===== src/rtl/sound_latch_if.sv =====
// Command-latch bus: main-CPU write/status strobes, sound-CPU read/ack strobes, and latch status.
interface sound_latch_if;
  localparam int unsigned DATA_W = 8;
  localparam int unsigned LVL_W  = 3;

  logic              snd_wr;
  logic [DATA_W-1:0] main_din;
  logic              stat_rd;
  logic              snd_rd;
  logic              snd_ack;
  logic [DATA_W-1:0] snd_dout;
  logic              snd_irq_n;
  logic              pending;
  logic              overrun;
  logic [LVL_W-1:0]  level;
  logic              rd_seen;

  // Strobe driver side (main CPU decode plus sound CPU strobes)
  modport master (
    output snd_wr, main_din, stat_rd, snd_rd, snd_ack,
    input  snd_dout, snd_irq_n, pending, overrun, level, rd_seen
  );

  // Latch side
  modport slave (
    input  snd_wr, main_din, stat_rd, snd_rd, snd_ack,
    output snd_dout, snd_irq_n, pending, overrun, level, rd_seen
  );
endinterface


===== src/rtl/sound_latch.sv =====
// Sound command latch: captures main-CPU command bytes, interrupts the sound CPU
// and holds the byte until acknowledged.
// Build option: define SOUND_LATCH_FIFO_EN for a 4-deep command FIFO; otherwise
// a single overwrite latch is built.
module sound_latch (
  input  logic         clk,
  input  logic         reset_n,
  sound_latch_if.slave bus
);
  localparam int unsigned DATA_W = 8;
  localparam int unsigned LVL_W  = 3;

  logic wr_prev_q, rd_prev_q, ack_prev_q, stat_prev_q;
  logic wr_ev_c, rd_ev_c, ack_ev_c, stat_ev_c;

  logic [DATA_W-1:0] dout_q, dout_d;
  logic [LVL_W-1:0]  level_q, level_d;
  logic              pending_q, pending_d;
  logic              irq_n_q, irq_n_d;
  logic              overrun_q, overrun_d;
  logic              rd_seen_q, rd_seen_d;
  logic              overrun_set_c;

  // Strobe history; reset high so a strobe held across reset release is not an event
  always_ff @(posedge clk or negedge reset_n) begin
    if (!reset_n) begin
      wr_prev_q   <= 1'b1;
      rd_prev_q   <= 1'b1;
      ack_prev_q  <= 1'b1;
      stat_prev_q <= 1'b1;
    end else begin
      wr_prev_q   <= bus.snd_wr;
      rd_prev_q   <= bus.snd_rd;
      ack_prev_q  <= bus.snd_ack;
      stat_prev_q <= bus.stat_rd;
    end
  end

  // Rising-edge events
  always_comb begin
    wr_ev_c   = bus.snd_wr  & ~wr_prev_q;
    rd_ev_c   = bus.snd_rd  & ~rd_prev_q;
    ack_ev_c  = bus.snd_ack & ~ack_prev_q;
    stat_ev_c = bus.stat_rd & ~stat_prev_q;
  end

`ifdef SOUND_LATCH_FIFO_EN
  localparam int unsigned DEPTH = 4;
  localparam int unsigned PTR_W = 2;

  logic [DATA_W-1:0] mem_q [DEPTH];
  logic [PTR_W-1:0]  rd_ptr_q, rd_ptr_d;
  logic [PTR_W-1:0]  wr_ptr_q, wr_ptr_d;
  logic              pop_c, push_c, full_c, empty_c;

  // FIFO control: ack pops when not empty; a write on a full FIFO only lands if a pop frees a slot
  always_comb begin
    empty_c       = (level_q == '0);
    full_c        = (level_q == LVL_W'(DEPTH));
    pop_c         = ack_ev_c & ~empty_c;
    push_c        = wr_ev_c & (~full_c | pop_c);
    overrun_set_c = wr_ev_c & full_c & ~pop_c;
    rd_ptr_d      = pop_c  ? rd_ptr_q + PTR_W'(1) : rd_ptr_q;
    wr_ptr_d      = push_c ? wr_ptr_q + PTR_W'(1) : wr_ptr_q;
    level_d       = level_q;
    if (push_c && !pop_c) begin
      level_d = level_q + LVL_W'(1);
    end else if (pop_c && !push_c) begin
      level_d = level_q - LVL_W'(1);
    end
    // Head after update; the byte being pushed is the head if it lands at the new read slot
    if (level_d == '0) begin
      dout_d = dout_q;
    end else if (push_c && (rd_ptr_d == wr_ptr_q)) begin
      dout_d = bus.main_din;
    end else begin
      dout_d = mem_q[rd_ptr_d];
    end
  end

  // FIFO storage and pointers
  always_ff @(posedge clk or negedge reset_n) begin
    if (!reset_n) begin
      for (int i = 0; i < int'(DEPTH); i++) begin
        mem_q[i] <= '0;
      end
      rd_ptr_q <= '0;
      wr_ptr_q <= '0;
    end else begin
      if (push_c) begin
        mem_q[wr_ptr_q] <= bus.main_din;
      end
      rd_ptr_q <= rd_ptr_d;
      wr_ptr_q <= wr_ptr_d;
    end
  end
`else
  logic held_d;

  // Single latch: write overwrites; ack retires; write+ack retires old and holds new
  always_comb begin
    overrun_set_c = wr_ev_c & pending_q & ~ack_ev_c;
    held_d        = pending_q;
    if (ack_ev_c) begin
      held_d = 1'b0;
    end
    if (wr_ev_c) begin
      held_d = 1'b1;
    end
    dout_d  = wr_ev_c ? bus.main_din : dout_q;
    level_d = {2'b00, held_d};
  end
`endif

  // Status derived from the next entry count; overrun set beats status-read clear
  always_comb begin
    pending_d = (level_d != '0);
    irq_n_d   = ~pending_d;
    overrun_d = overrun_q;
    if (stat_ev_c) begin
      overrun_d = 1'b0;
    end
    if (overrun_set_c) begin
      overrun_d = 1'b1;
    end
    rd_seen_d = rd_seen_q;
    if (ack_ev_c) begin
      rd_seen_d = 1'b0;
    end else if (rd_ev_c && pending_q) begin
      rd_seen_d = 1'b1;
    end
  end

  // Output registers
  always_ff @(posedge clk or negedge reset_n) begin
    if (!reset_n) begin
      dout_q    <= '0;
      level_q   <= '0;
      pending_q <= 1'b0;
      irq_n_q   <= 1'b1;
      overrun_q <= 1'b0;
      rd_seen_q <= 1'b0;
    end else begin
      dout_q    <= dout_d;
      level_q   <= level_d;
      pending_q <= pending_d;
      irq_n_q   <= irq_n_d;
      overrun_q <= overrun_d;
      rd_seen_q <= rd_seen_d;
    end
  end

  assign bus.snd_dout  = dout_q;
  assign bus.level     = level_q;
  assign bus.pending   = pending_q;
  assign bus.snd_irq_n = irq_n_q;
  assign bus.overrun   = overrun_q;
  assign bus.rd_seen   = rd_seen_q;
endmodule


===== src/flat_wrapper.sv =====
// flat-port wrapper written by rule: the top's interface ports become plain ports
module sound_latch_flat 
  (clk, reset_n, bus_snd_wr, bus_main_din, bus_stat_rd, bus_snd_rd, bus_snd_ack, bus_snd_dout, bus_snd_irq_n, bus_pending, bus_overrun, bus_level, bus_rd_seen);
  sound_latch_if bus_i ();
  input  logic clk;
  input  logic reset_n;
  input wire logic [$bits(bus_i.snd_wr)-1:0] bus_snd_wr;
  input wire logic [$bits(bus_i.main_din)-1:0] bus_main_din;
  input wire logic [$bits(bus_i.stat_rd)-1:0] bus_stat_rd;
  input wire logic [$bits(bus_i.snd_rd)-1:0] bus_snd_rd;
  input wire logic [$bits(bus_i.snd_ack)-1:0] bus_snd_ack;
  output wire logic [$bits(bus_i.snd_dout)-1:0] bus_snd_dout;
  output wire logic [$bits(bus_i.snd_irq_n)-1:0] bus_snd_irq_n;
  output wire logic [$bits(bus_i.pending)-1:0] bus_pending;
  output wire logic [$bits(bus_i.overrun)-1:0] bus_overrun;
  output wire logic [$bits(bus_i.level)-1:0] bus_level;
  output wire logic [$bits(bus_i.rd_seen)-1:0] bus_rd_seen;
  assign bus_i.snd_wr = bus_snd_wr;
  assign bus_i.main_din = bus_main_din;
  assign bus_i.stat_rd = bus_stat_rd;
  assign bus_i.snd_rd = bus_snd_rd;
  assign bus_i.snd_ack = bus_snd_ack;
  assign bus_snd_dout = bus_i.snd_dout;
  assign bus_snd_irq_n = bus_i.snd_irq_n;
  assign bus_pending = bus_i.pending;
  assign bus_overrun = bus_i.overrun;
  assign bus_level = bus_i.level;
  assign bus_rd_seen = bus_i.rd_seen;
  sound_latch u_core (.clk(clk), .reset_n(reset_n), .bus(bus_i));
endmodule

===== config.mk =====
export PLATFORM = ihp-sg13g2
export DESIGN_NAME = sound_latch_flat
export DESIGN_NICKNAME = d
export VERILOG_FILES = /design/src/rtl/sound_latch_if.sv /design/src/rtl/sound_latch.sv /design/src/flat_wrapper.sv
export SDC_FILE = /design/constraint.sdc
export NUM_CORES = 1
export LEC_CHECK = 0
export BUFFER_PORTS_ARGS = -buffer_cell sg13g2_buf_2
export CAP_MARGIN = 40
export CORE_AREA = 18 18 81 84
export DETAILED_ROUTE_END_ITERATION = 10
export DIE_AREA = 0 0 99 102
export PLACE_DENSITY = 0.62
export SYNTH_ARGS = -nofsm -noshare
export SYNTH_HDL_FRONTEND = slang
export SYNTH_SLANG_ARGS = --single-unit

===== constraint.sdc =====
create_clock -name clk -period 0.94 [get_ports clk]
set_input_delay 0.188 -clock clk [delete_from_list [all_inputs] [get_ports clk]]
set_output_delay 0.188 -clock clk [all_outputs]
set_load 0.1 [all_outputs]

==> impl_metrics.csv, run 1 <==
group,metric,value,unit
run_status,status,"finished clean",
power_and_ir_drop,internal_power,0.00123,W
placement,dp_cells,70,
clock_network,clock_sinks,16,
floorplan,initial_core_util,0.272,
synthesis,syn-instance-count,44,
sta,setup_viol,0,
run,max-cap-violations,0,
sta,fin_crit_sh,0.842,
synthesis,synthDistinctLibCells,11,
synthesis,yosysSeqAreaShare,0.719,
floorplan,io_pins,29,
synthesis,synth_area_per_cell,24.8,um^2
clock_network,insertion_delay,0.18,ns
power_and_ir_drop,leakagePower,170,nW
floorplan,coreArea,4010,um^2
sta,finalCriticalPeriod,0.791,ns
global_route,grt_max_degree,9,
cells_and_area,diodes,0,
drt,antenna_left,0,
sta,worst_pin_slew,0.219,ns
synthesis,yosysWarnings,1,
sta,skew,0.00637,ns
clock_network,cts_max_path_buffers,2,
power_and_ir_drop,comb_power_share,0.241,
power_and_ir_drop,peakVddDrop,4.32,mV
synthesis,syn_area,1090,um^2
cells_and_area,final_nets,91,
placement,dpl.hpwl,1570,um
clock_network,ctsHoldBuffers,0,
clock_network,cts_tree,"built",
drt,vias_per_cell,4.74,
synthesis,synthSimpleGateAreaFrac,0.0250,
clock_network,numCtsBuffers,5,
cells_and_area,fin_cells,78,
worst_setup_path,start_kind,"flip-flop",
synthesis,yosys-top-cells-area,"dfrbpq_1, mux2_1, inv_1",
worst_setup_path,worstPathCellList,"buf_2",
clock_network,clkTransAtPathRegs,0.05,ns
worst_setup_path,worstPathMaxFanout,4,
synthesis,synth_largest_area_cell,"dfrbpq_1",
worst_setup_path,cp_slowest_cell,"buf_2",
floorplan,dieArea,10100,um^2
worst_setup_path,crit_buf_inv,1,
clock_network,post_cts_resized,0,
power_and_ir_drop,clockPowerShare,0.169,
placement,gp_congestion,0.479,
drt,drt-initial-drc-count,27,
drt,vias,370,
worst_setup_path,cp.arrival,0.60,ns
floorplan,n_tap_cell,0,
worst_setup_path,max_stage_delay,0.22,ns
power_and_ir_drop,swShare,0.292,
sta,rsz0062_at_grt,"false",
drt,wl_per_cell,24.7,um
sta,maxSlewHeadroom,0.913,
clock_network,htreeDepth,2,
floorplan,num_rows,17,
synthesis,synth_xor_area_frac,0,
floorplan,die_h,102,um
synthesis,synth_comb_area_leader,"multiplexers",
drt,dr.pass1.iters,3,
cells_and_area,fin_area,1380,um^2
worst_setup_path,cp-end-kind,"primary output",
sta,hold_violations,0,
power_and_ir_drop,p_sw,0.000507,W
cells_and_area,drive_gt1_frac,0.423,
worst_hold_path,hold_class,"input pin to flip-flop",
power_and_ir_drop,power_density,1260,nW/um^2
synthesis,synth_top_cell_area_share,0.719,
synthesis,ys_ff_latch,16,
sta,fanout_violations,0,
clock_network,cts_setup_buffers,0,
power_and_ir_drop,power_frac_seq,0.589,
global_route,grt_overflow,0,
synthesis,synth_compound_area_frac,0.0349,
global_route,track_usage,0.0300,
global_route,grt_antenna_before_repair,0,
worst_setup_path,cp_top_family,"buffers and inverters",
clock_network,cts_root_buffer,"buf_2",
worst_setup_path,critPathKind,"flip-flop to primary output",
sta,maxSlewViolCount,0,
sta,final.setup.tns,0,ns
drt,drc_errors,0,
cells_and_area,area_delta_synth_final,26.5,%
placement,postPlaceCellArea,1310,um^2
global_route,grt_pass1_vias,447,
worst_setup_path,cp_data_required_time,0.75,ns
synthesis,synthMuxAreaShare,0.133,
floorplan,fp.dieW,99,um
placement,port_buffers,26,
global_route,grt_pass1_wl,3020,um
drt,routed_wl,1930,um
sta,max_freq,1.26,GHz
## through the flow
stage          hold WS, ns  power [W]   util  setup WS (ns)
6_report             0.114    0.00173  0.344          0.149
3_5_place_dp         0.278    0.00146  0.327          0.113
2_1_floorplan        0.239    0.00136      -          0.157
4_1_cts              0.108    0.00175  0.344          0.132
3_3_place_gp         0.268    0.00146  0.327          0.138
5_1_grt             0.0963    0.00180  0.344         0.0873
## power by group through the flow
stage | registers (W) | logic [W] | clock network (W)
finish | 0.00102 | 0.000418 | 0.000294
global route | 0.00103 | 0.000437 | 0.000336
CTS | 0.00102 | 0.000424 | 0.000303
detailed placement | 0.00103 | 0.000424 | 0
global placement | 0.00103 | 0.000422 | 0
floorplan | 0.00126 | 0.000104 | 0
## sequential cells by signal, indices dropped and copies added (netlist names)
| register | flops |
|---|---|
| u_core.bus.snd_dout | 8 |
| u_core.bus.snd_irq_n | 1 |
| u_core.ack_prev_q | 1 |
| u_core.wr_prev_q | 1 |
| u_core.bus.overrun | 1 |
| u_core.stat_prev_q | 1 |
| u_core.bus.rd_seen | 1 |
| u_core.bus.level | 1 |
| u_core.rd_prev_q | 1 |
## cell type report
type	count	area, um^2
Clock buffer	8	67.1
Fill cell	273	2630
Inverter	8	43.5
Multi-Input combinational cell	15	210
Sequential cell	16	786
Tie cell	2	14.5
Timing Repair Buffer	29	258
## logic make-up (layout without fill, tap and decap cells)
| logic type | count (synthesis) | count (layout) |
|---|---|---|
| AND/OR/NAND/NOR | 3 | 3 |
| other | 1 | 2 |
| multiplexers | 8 | 8 |
| buffers and inverters | 12 | 45 |
| flip-flops | 16 | 16 |
| AO/OA/AOI/OAI | 4 | 4 |
## Yosys cell counts
library cell,n
nand3_1,1
o21ai_1,3
buf_8,1
nand2_1,1
inv_1,8
buf_1,3
tielo,1
nand2_2,1
dfrbpq_1,16
mux2_1,8
a22oi_1,1
## worst paths after layout
| check | cells after the start | slack, ns | end | from |
|---|---|---|---|---|
| worst max-delay path | 1 | 0.15 | bus_pending | u_core.bus.level[0] |
| worst min-delay path | 2 | 0.11 | u_core.rd_prev_q | bus_snd_rd |
| worst max register to register | 3 | 0.22 | u_core.bus.snd_dout[5] | u_core.wr_prev_q |
| worst min register to register | 1 | 0.29 | u_core.bus.rd_seen | u_core.ack_prev_q |
| max in group asynchronous | 2 | 0.46 | u_core.bus.level[0] | reset_n |
| min in group asynchronous | 1 | 0.20 | u_core.bus.snd_dout[5] | reset_n |
## layout by cell type (no fill, tap or decap), drive strengths merged
cell type / n
inv: 8
a22oi: 1
nand2: 2
tielo: 2
dfrbpq: 16
mux2: 8
o21ai: 3
nand3: 1
buf: 37
## layer usage
| layer | share of wire | wire length, um | vias to the layer above | global-route usage |
|---|---|---|---|---|
| Metal1 | - | - | 213 | - |
| Metal2 | 0.51 | 978 | 157 | 0.0696 |
| Metal3 | 0.49 | 949 | 0 | 0.0520 |
| Metal4 | 0 | 0 | 0 | 0 |
| Metal5 | 0 | 0 | - | 0 |
No activity file was read; power rests on OpenSTA's default activity.
==> run 2, diff against run 1 <==
- clock period: 0.94 -> 0.8 ns (I/O delays scaled with it)
==> run 2 against run 1 <==
Sequential share of layout area decreased by 2.2 points; via count is 2.2% higher; die area unchanged; clock-buffer cell count unchanged; total power up 20%; combinational power up 25%; critical path depth did not move; utilization grew 1.4 points; non-clock buffer count stayed put; first-iteration DRC count fell by 3.7%; critical endpoint unchanged; largest cell class unchanged; largest power group unchanged.
==> impl_metrics.csv, run 2 (synthesis gave the netlist of run 1 again) <==
group,metric,value,unit
floorplan,die_h,102,um
placement,gp_congestion,0.481,
floorplan,coreArea,4010,um^2
worst_setup_path,cp-end-kind,"primary output",
worst_setup_path,worstPathCellList,"buf_2",
sta,rsz0062_at_grt,"true",
global_route,grt_pass1_wl,3180,um
worst_setup_path,cp_data_required_time,0.64,ns
floorplan,fp.dieW,99,um
drt,vias_per_cell,4.85,
worst_setup_path,critPathKind,"flip-flop to primary output",
sta,max_freq,1.32,GHz
sta,maxSlewHeadroom,0.914,
sta,skew,0.00694,ns
placement,port_buffers,26,
cells_and_area,final_nets,91,
drt,routed_wl,1990,um
sta,maxSlewViolCount,0,
worst_hold_path,hold_class,"input pin to flip-flop",
run,max-cap-violations,0,
drt,drt-metal2-wl,1030,um
worst_setup_path,cp_top_family,"buffers and inverters",
placement,pre_cts_ws,0.0902,ns
sta,fin_ws,0.0411,ns
cells_and_area,fin_area,1430,um^2
clock_network,insertion_delay,0.18,ns
cells_and_area,seq_area,786,um^2
global_route,grt_antenna_before_repair,0,
cells_and_area,drive_gt1_frac,0.462,
cells_and_area,largest_reg_flops,8,
sta,fanout_violations,0,
worst_setup_path,crit_buf_inv,1,
cells_and_area,diodes,0,
drt,wl_metal4,0,um
power_and_ir_drop,design_power_total,0.00207,W
floorplan,num_rows,17,
clock_network,numCtsBuffers,5,
clock_network,cts_root_buffer,"buf_2",
floorplan,dieArea,10100,um^2
drt,antenna_left,0,
global_route,grt_overflow,0,
power_and_ir_drop,leakagePower,167,nW
clock_network,clock_sinks,16,
sta,finalCriticalPeriod,0.759,ns
clock_network,clkTransAtPathRegs,0.06,ns
floorplan,initial_core_util,0.272,
drt,vias,378,
global_route,grt_max_degree,9,
drt,drc_errors,0,
worst_setup_path,worstPathMaxFanout,4,
cells_and_area,finish.utilization,0.357,
sta,setup_viol,0,
floorplan,n_tap_cell,0,
sta,worst_pin_slew,0.216,ns
cells_and_area,final_cell_mix,"buf_2, dfrbpq_1, buf_4, inv_1, mux2_1",
floorplan,io_pins,29,
power_and_ir_drop,peakVddDrop,8.33,mV
drt,metal3_length,957,um
worst_setup_path,start_kind,"flip-flop",
cells_and_area,area_delta_synth_final,31.4,%
cells_and_area,multi_input_area,210,um^2
worst_setup_path,cp_slowest_cell,"buf_2",
global_route,track_usage,0.0318,
global_route,grt_pass1_vias,457,
sta,hold_violations,0,
run_status,status,"finished clean",
clock_network,cts_tree,"built",
worst_setup_path,max_stage_delay,0.22,ns
clock_network,ctsHoldBuffers,0,
drt,wl_per_cell,25.5,um
drt,dr.pass1.iters,2,
placement,postPlaceCellArea,1320,um^2
cells_and_area,final_common_cell,"buf_2",
power_and_ir_drop,power_density,1450,nW/um^2
clock_network,htreeDepth,2,
worst_setup_path,cp.arrival,0.60,ns
placement,dpl.hpwl,1590,um
sta,final.setup.tns,0,ns
clock_network,cts_max_path_buffers,2,
sta,fin_crit_sh,0.949,
drt,drt-initial-drc-count,26,
cells_and_area,fillers,271,
[run 2: changes by cell type in the layout (fill, tap and decap cells not counted)]
| cell | delta |
|---|---|
| buf_1 | -3 |
| buf_4 | +9 |
| buf_2 | -6 |
[run 2: area by class of cell]
type / instances / share of cell area
Timing Repair Buffer: 29 / 0.218
Multi-Input combinational cell: 15 / 0.147
Inverter: 8 / 0.0304
Sequential cell: 16 / 0.548
Tie cell: 2 / 0.0101
Clock buffer: 8 / 0.0468
[run 2: final timing paths]
check	end	from	cells past startpoint	slack, ns
max in group asynchronous	u_core.bus.snd_dout[0]	reset_n	2	0.47
max	bus_pending	u_core.bus.level[0]	1	0.04
min	u_core.rd_prev_q	bus_snd_rd	2	0.09
min reg2reg	u_core.bus.overrun	u_core.bus.overrun	2	0.30
min in group asynchronous	u_core.bus.snd_irq_n	reset_n	2	0.30
max reg2reg	u_core.bus.snd_dout[4]	u_core.wr_prev_q	3	0.16
[run 2: through the flow]
stage	hold slack, ns	std cells
2_1_floorplan	0.211	45
3_3_place_gp	0.268	70
3_5_place_dp	0.282	70
4_1_cts	0.0767	78
5_1_grt	0.0643	78
6_report	0.0861	78
[run 2: per-layer routing]
metal   share of wire  GRT usage  vias to the layer above
Metal1              -          -                      212
Metal4              0          0                        0
Metal3           0.48     0.0557                        0
Metal5              0          0                        -
Metal2           0.52     0.0729                      166
[run 2: where the power goes]
part / internal, W / switching (W) / total (W)
Sequential: 0.00117 / 0.0000308 / 0.00120
Combinational: 0.000133 / 0.000388 / 0.000521
Clock: 0.000165 / 0.000184 / 0.000349
Total: 0.00147 / 0.000602 / 0.00207
[run 2: worst reg2reg max path, stage delays in order, from the launching register on]
cell and delay, ns:
dfrbpq_1 0.19, nand2_2 0.09, buf_4 0.12, mux2_1 0.13
[run 2: timing repair]
item                       4_1_cts  5_1_grt
setup endpoints to repair        0       10
resized for setup                0        8
setup buffers                    0        0
==> run 3, diff against run 2 <==
- CORE_AREA: 18 18 81 84 -> default
- CORE_UTILIZATION: default -> 25
- DIE_AREA: 0 0 99 102 -> default
- PLACE_DENSITY: 0.62 -> 0.57
==> run 3 against run 2 <==
Register-to-register slack got worse by 0.02 ns; critical path type unchanged; global-route usage fell by 0.26 points; highest routed layer is now Metal4; clock skew rose by 0.0012 ns; largest cell class unchanged.
==> impl_metrics.csv, run 3 (synthesis gave the netlist of run 1 again) <==
group,metric,value,unit
global_route,grt_pass1_wl,2950,um
cells_and_area,final_cell_mix,"buf_2, dfrbpq_1, buf_4, inv_1, mux2_1",
sta,maxSlewHeadroom,0.914,
cells_and_area,multi_input_area,210,um^2
clock_network,clock_sinks,16,
drt,antenna_left,0,
worst_setup_path,worstPathMaxFanout,2,
run_status,status,"finished clean",
clock_network,cts_tree,"built",
placement,dpl.hpwl,1520,um
drt,routed_wl,1900,um
floorplan,io_pins,29,
drt,vias,374,
worst_setup_path,cp.arrival,0.58,ns
cells_and_area,drive_gt1_frac,0.430,
worst_setup_path,max_stage_delay,0.22,ns
worst_setup_path,crit_buf_inv,1,
cells_and_area,fillers,283,
global_route,grt_antenna_before_repair,0,
cells_and_area,final_nets,92,
worst_setup_path,cp_data_required_time,0.64,ns
worst_setup_path,critPathKind,"flip-flop to primary output",
sta,finalCriticalPeriod,0.742,ns
cells_and_area,area_delta_synth_final,32.8,%
power_and_ir_drop,leakagePower,180,nW
cells_and_area,diodes,0,
cells_and_area,fin_area,1450,um^2
clock_network,htreeDepth,2,
cells_and_area,seq_area,786,um^2
sta,fanout_violations,0,
run,max-cap-violations,0,
sta,maxSlewViolCount,0,
sta,max_freq,1.35,GHz
power_and_ir_drop,peakVddDrop,2.38,mV
sta,rsz0062_at_grt,"false",
clock_network,ctsHoldBuffers,0,
drt,drt-initial-drc-count,16,
sta,skew,0.00813,ns
drt,wl_per_cell,24.1,um
power_and_ir_drop,power_density,1430,nW/um^2
clock_network,numCtsBuffers,5,
worst_setup_path,cp-end-kind,"primary output",
floorplan,dieArea,10200,um^2
drt,vias_per_cell,4.73,
sta,worst_pin_slew,0.217,ns
worst_setup_path,start_kind,"flip-flop",
clock_network,insertion_delay,0.18,ns
placement,port_buffers,26,
drt,dr.pass1.iters,2,
worst_setup_path,cp_slowest_cell,"buf_2",
floorplan,initial_core_util,0.258,
placement,postPlaceCellArea,1330,um^2
worst_hold_path,hold_class,"input pin to flip-flop",
floorplan,coreArea,4230,um^2
drt,drc_errors,0,
placement,gp_congestion,0.474,
drt,wl_metal4,13,um
worst_setup_path,cp_top_family,"buffers and inverters",
cells_and_area,largest_reg_flops,8,
global_route,grt_max_degree,9,
clock_network,clkTransAtPathRegs,0.06,ns
global_route,track_usage,0.0292,
floorplan,num_rows,17,
sta,fin_crit_sh,0.928,
sta,setup_viol,0,
cells_and_area,final_common_cell,"buf_2",
worst_setup_path,worstPathCellList,"buf_2",
global_route,grt_pass1_vias,425,
drt,drt-metal2-wl,1060,um
global_route,grt_overflow,0,
floorplan,fp.dieW,101,um
floorplan,die_h,101,um
clock_network,cts_max_path_buffers,2,
sta,final.setup.tns,0,ns
sta,hold_violations,0,
clock_network,cts_root_buffer,"buf_2",
floorplan,n_tap_cell,0,
drt,metal3_length,831,um
run 3: final timing paths:
| check | cells after the start | from | slack [ns] | to |
|---|---|---|---|---|
| min in group asynchronous | 1 | reset_n | 0.22 | u_core.wr_prev_q |
| setup reg to reg | 3 | u_core.wr_prev_q | 0.14 | u_core.bus.snd_dout[3] |
| hold reg to reg | 2 | u_core.rd_prev_q | 0.29 | u_core.bus.rd_seen |
| hold / removal | 2 | bus_snd_wr | 0.09 | u_core.wr_prev_q |
| max in group asynchronous | 2 | reset_n | 0.41 | u_core.rd_prev_q |
| setup / recovery | 1 | u_core.bus.overrun | 0.06 | bus_overrun |
run 3: per-stage QoR:
| step | util | cells | power, W | setup slack [ns] | hold slack [ns] |
|---|---|---|---|---|---|
| 2_1_floorplan | - | 45 | 0.00160 | 0.0446 | 0.211 |
| 3_3_place_gp | 0.314 | 71 | 0.00171 | 0.0785 | 0.268 |
| 3_5_place_dp | 0.314 | 71 | 0.00171 | 0.0694 | 0.275 |
| 4_1_cts | 0.330 | 79 | 0.00206 | 0.0216 | 0.0828 |
| 5_1_grt | 0.343 | 79 | 0.00215 | 0.000574 | 0.0690 |
| 6_report | 0.343 | 79 | 0.00207 | 0.0580 | 0.0908 |
run 3: report_power, final:
group	internal, W	switching, W	total (W)
registers	0.00117	0.0000313	0.00120
clock network	0.000165	0.000176	0.000342
logic	0.000138	0.000385	0.000524
run 3: layout make-up:
cell class,instances,area share
Timing Repair Buffer,30,0.226
Inverter,8,0.0301
Sequential cell,16,0.543
Tie cell,2,0.0100
Clock buffer,8,0.0464
Multi-Input combinational cell,15,0.145
run 3: per-layer routing:
| layer | share of wire | up-vias | global-route usage |
|---|---|---|---|
| Metal3 | 0.44 | 4 | 0.0449 |
| Metal5 | 0 | - | 0 |
| Metal2 | 0.56 | 154 | 0.0761 |
| Metal1 | - | 216 | - |
| Metal4 | 0.0068 | 0 | 0 |
run 3: repair_timing:
action                                  CTS  global route
endpoints found under the setup margin    0            10
gates resized for setup                   0            10
setup buffers                             0             0
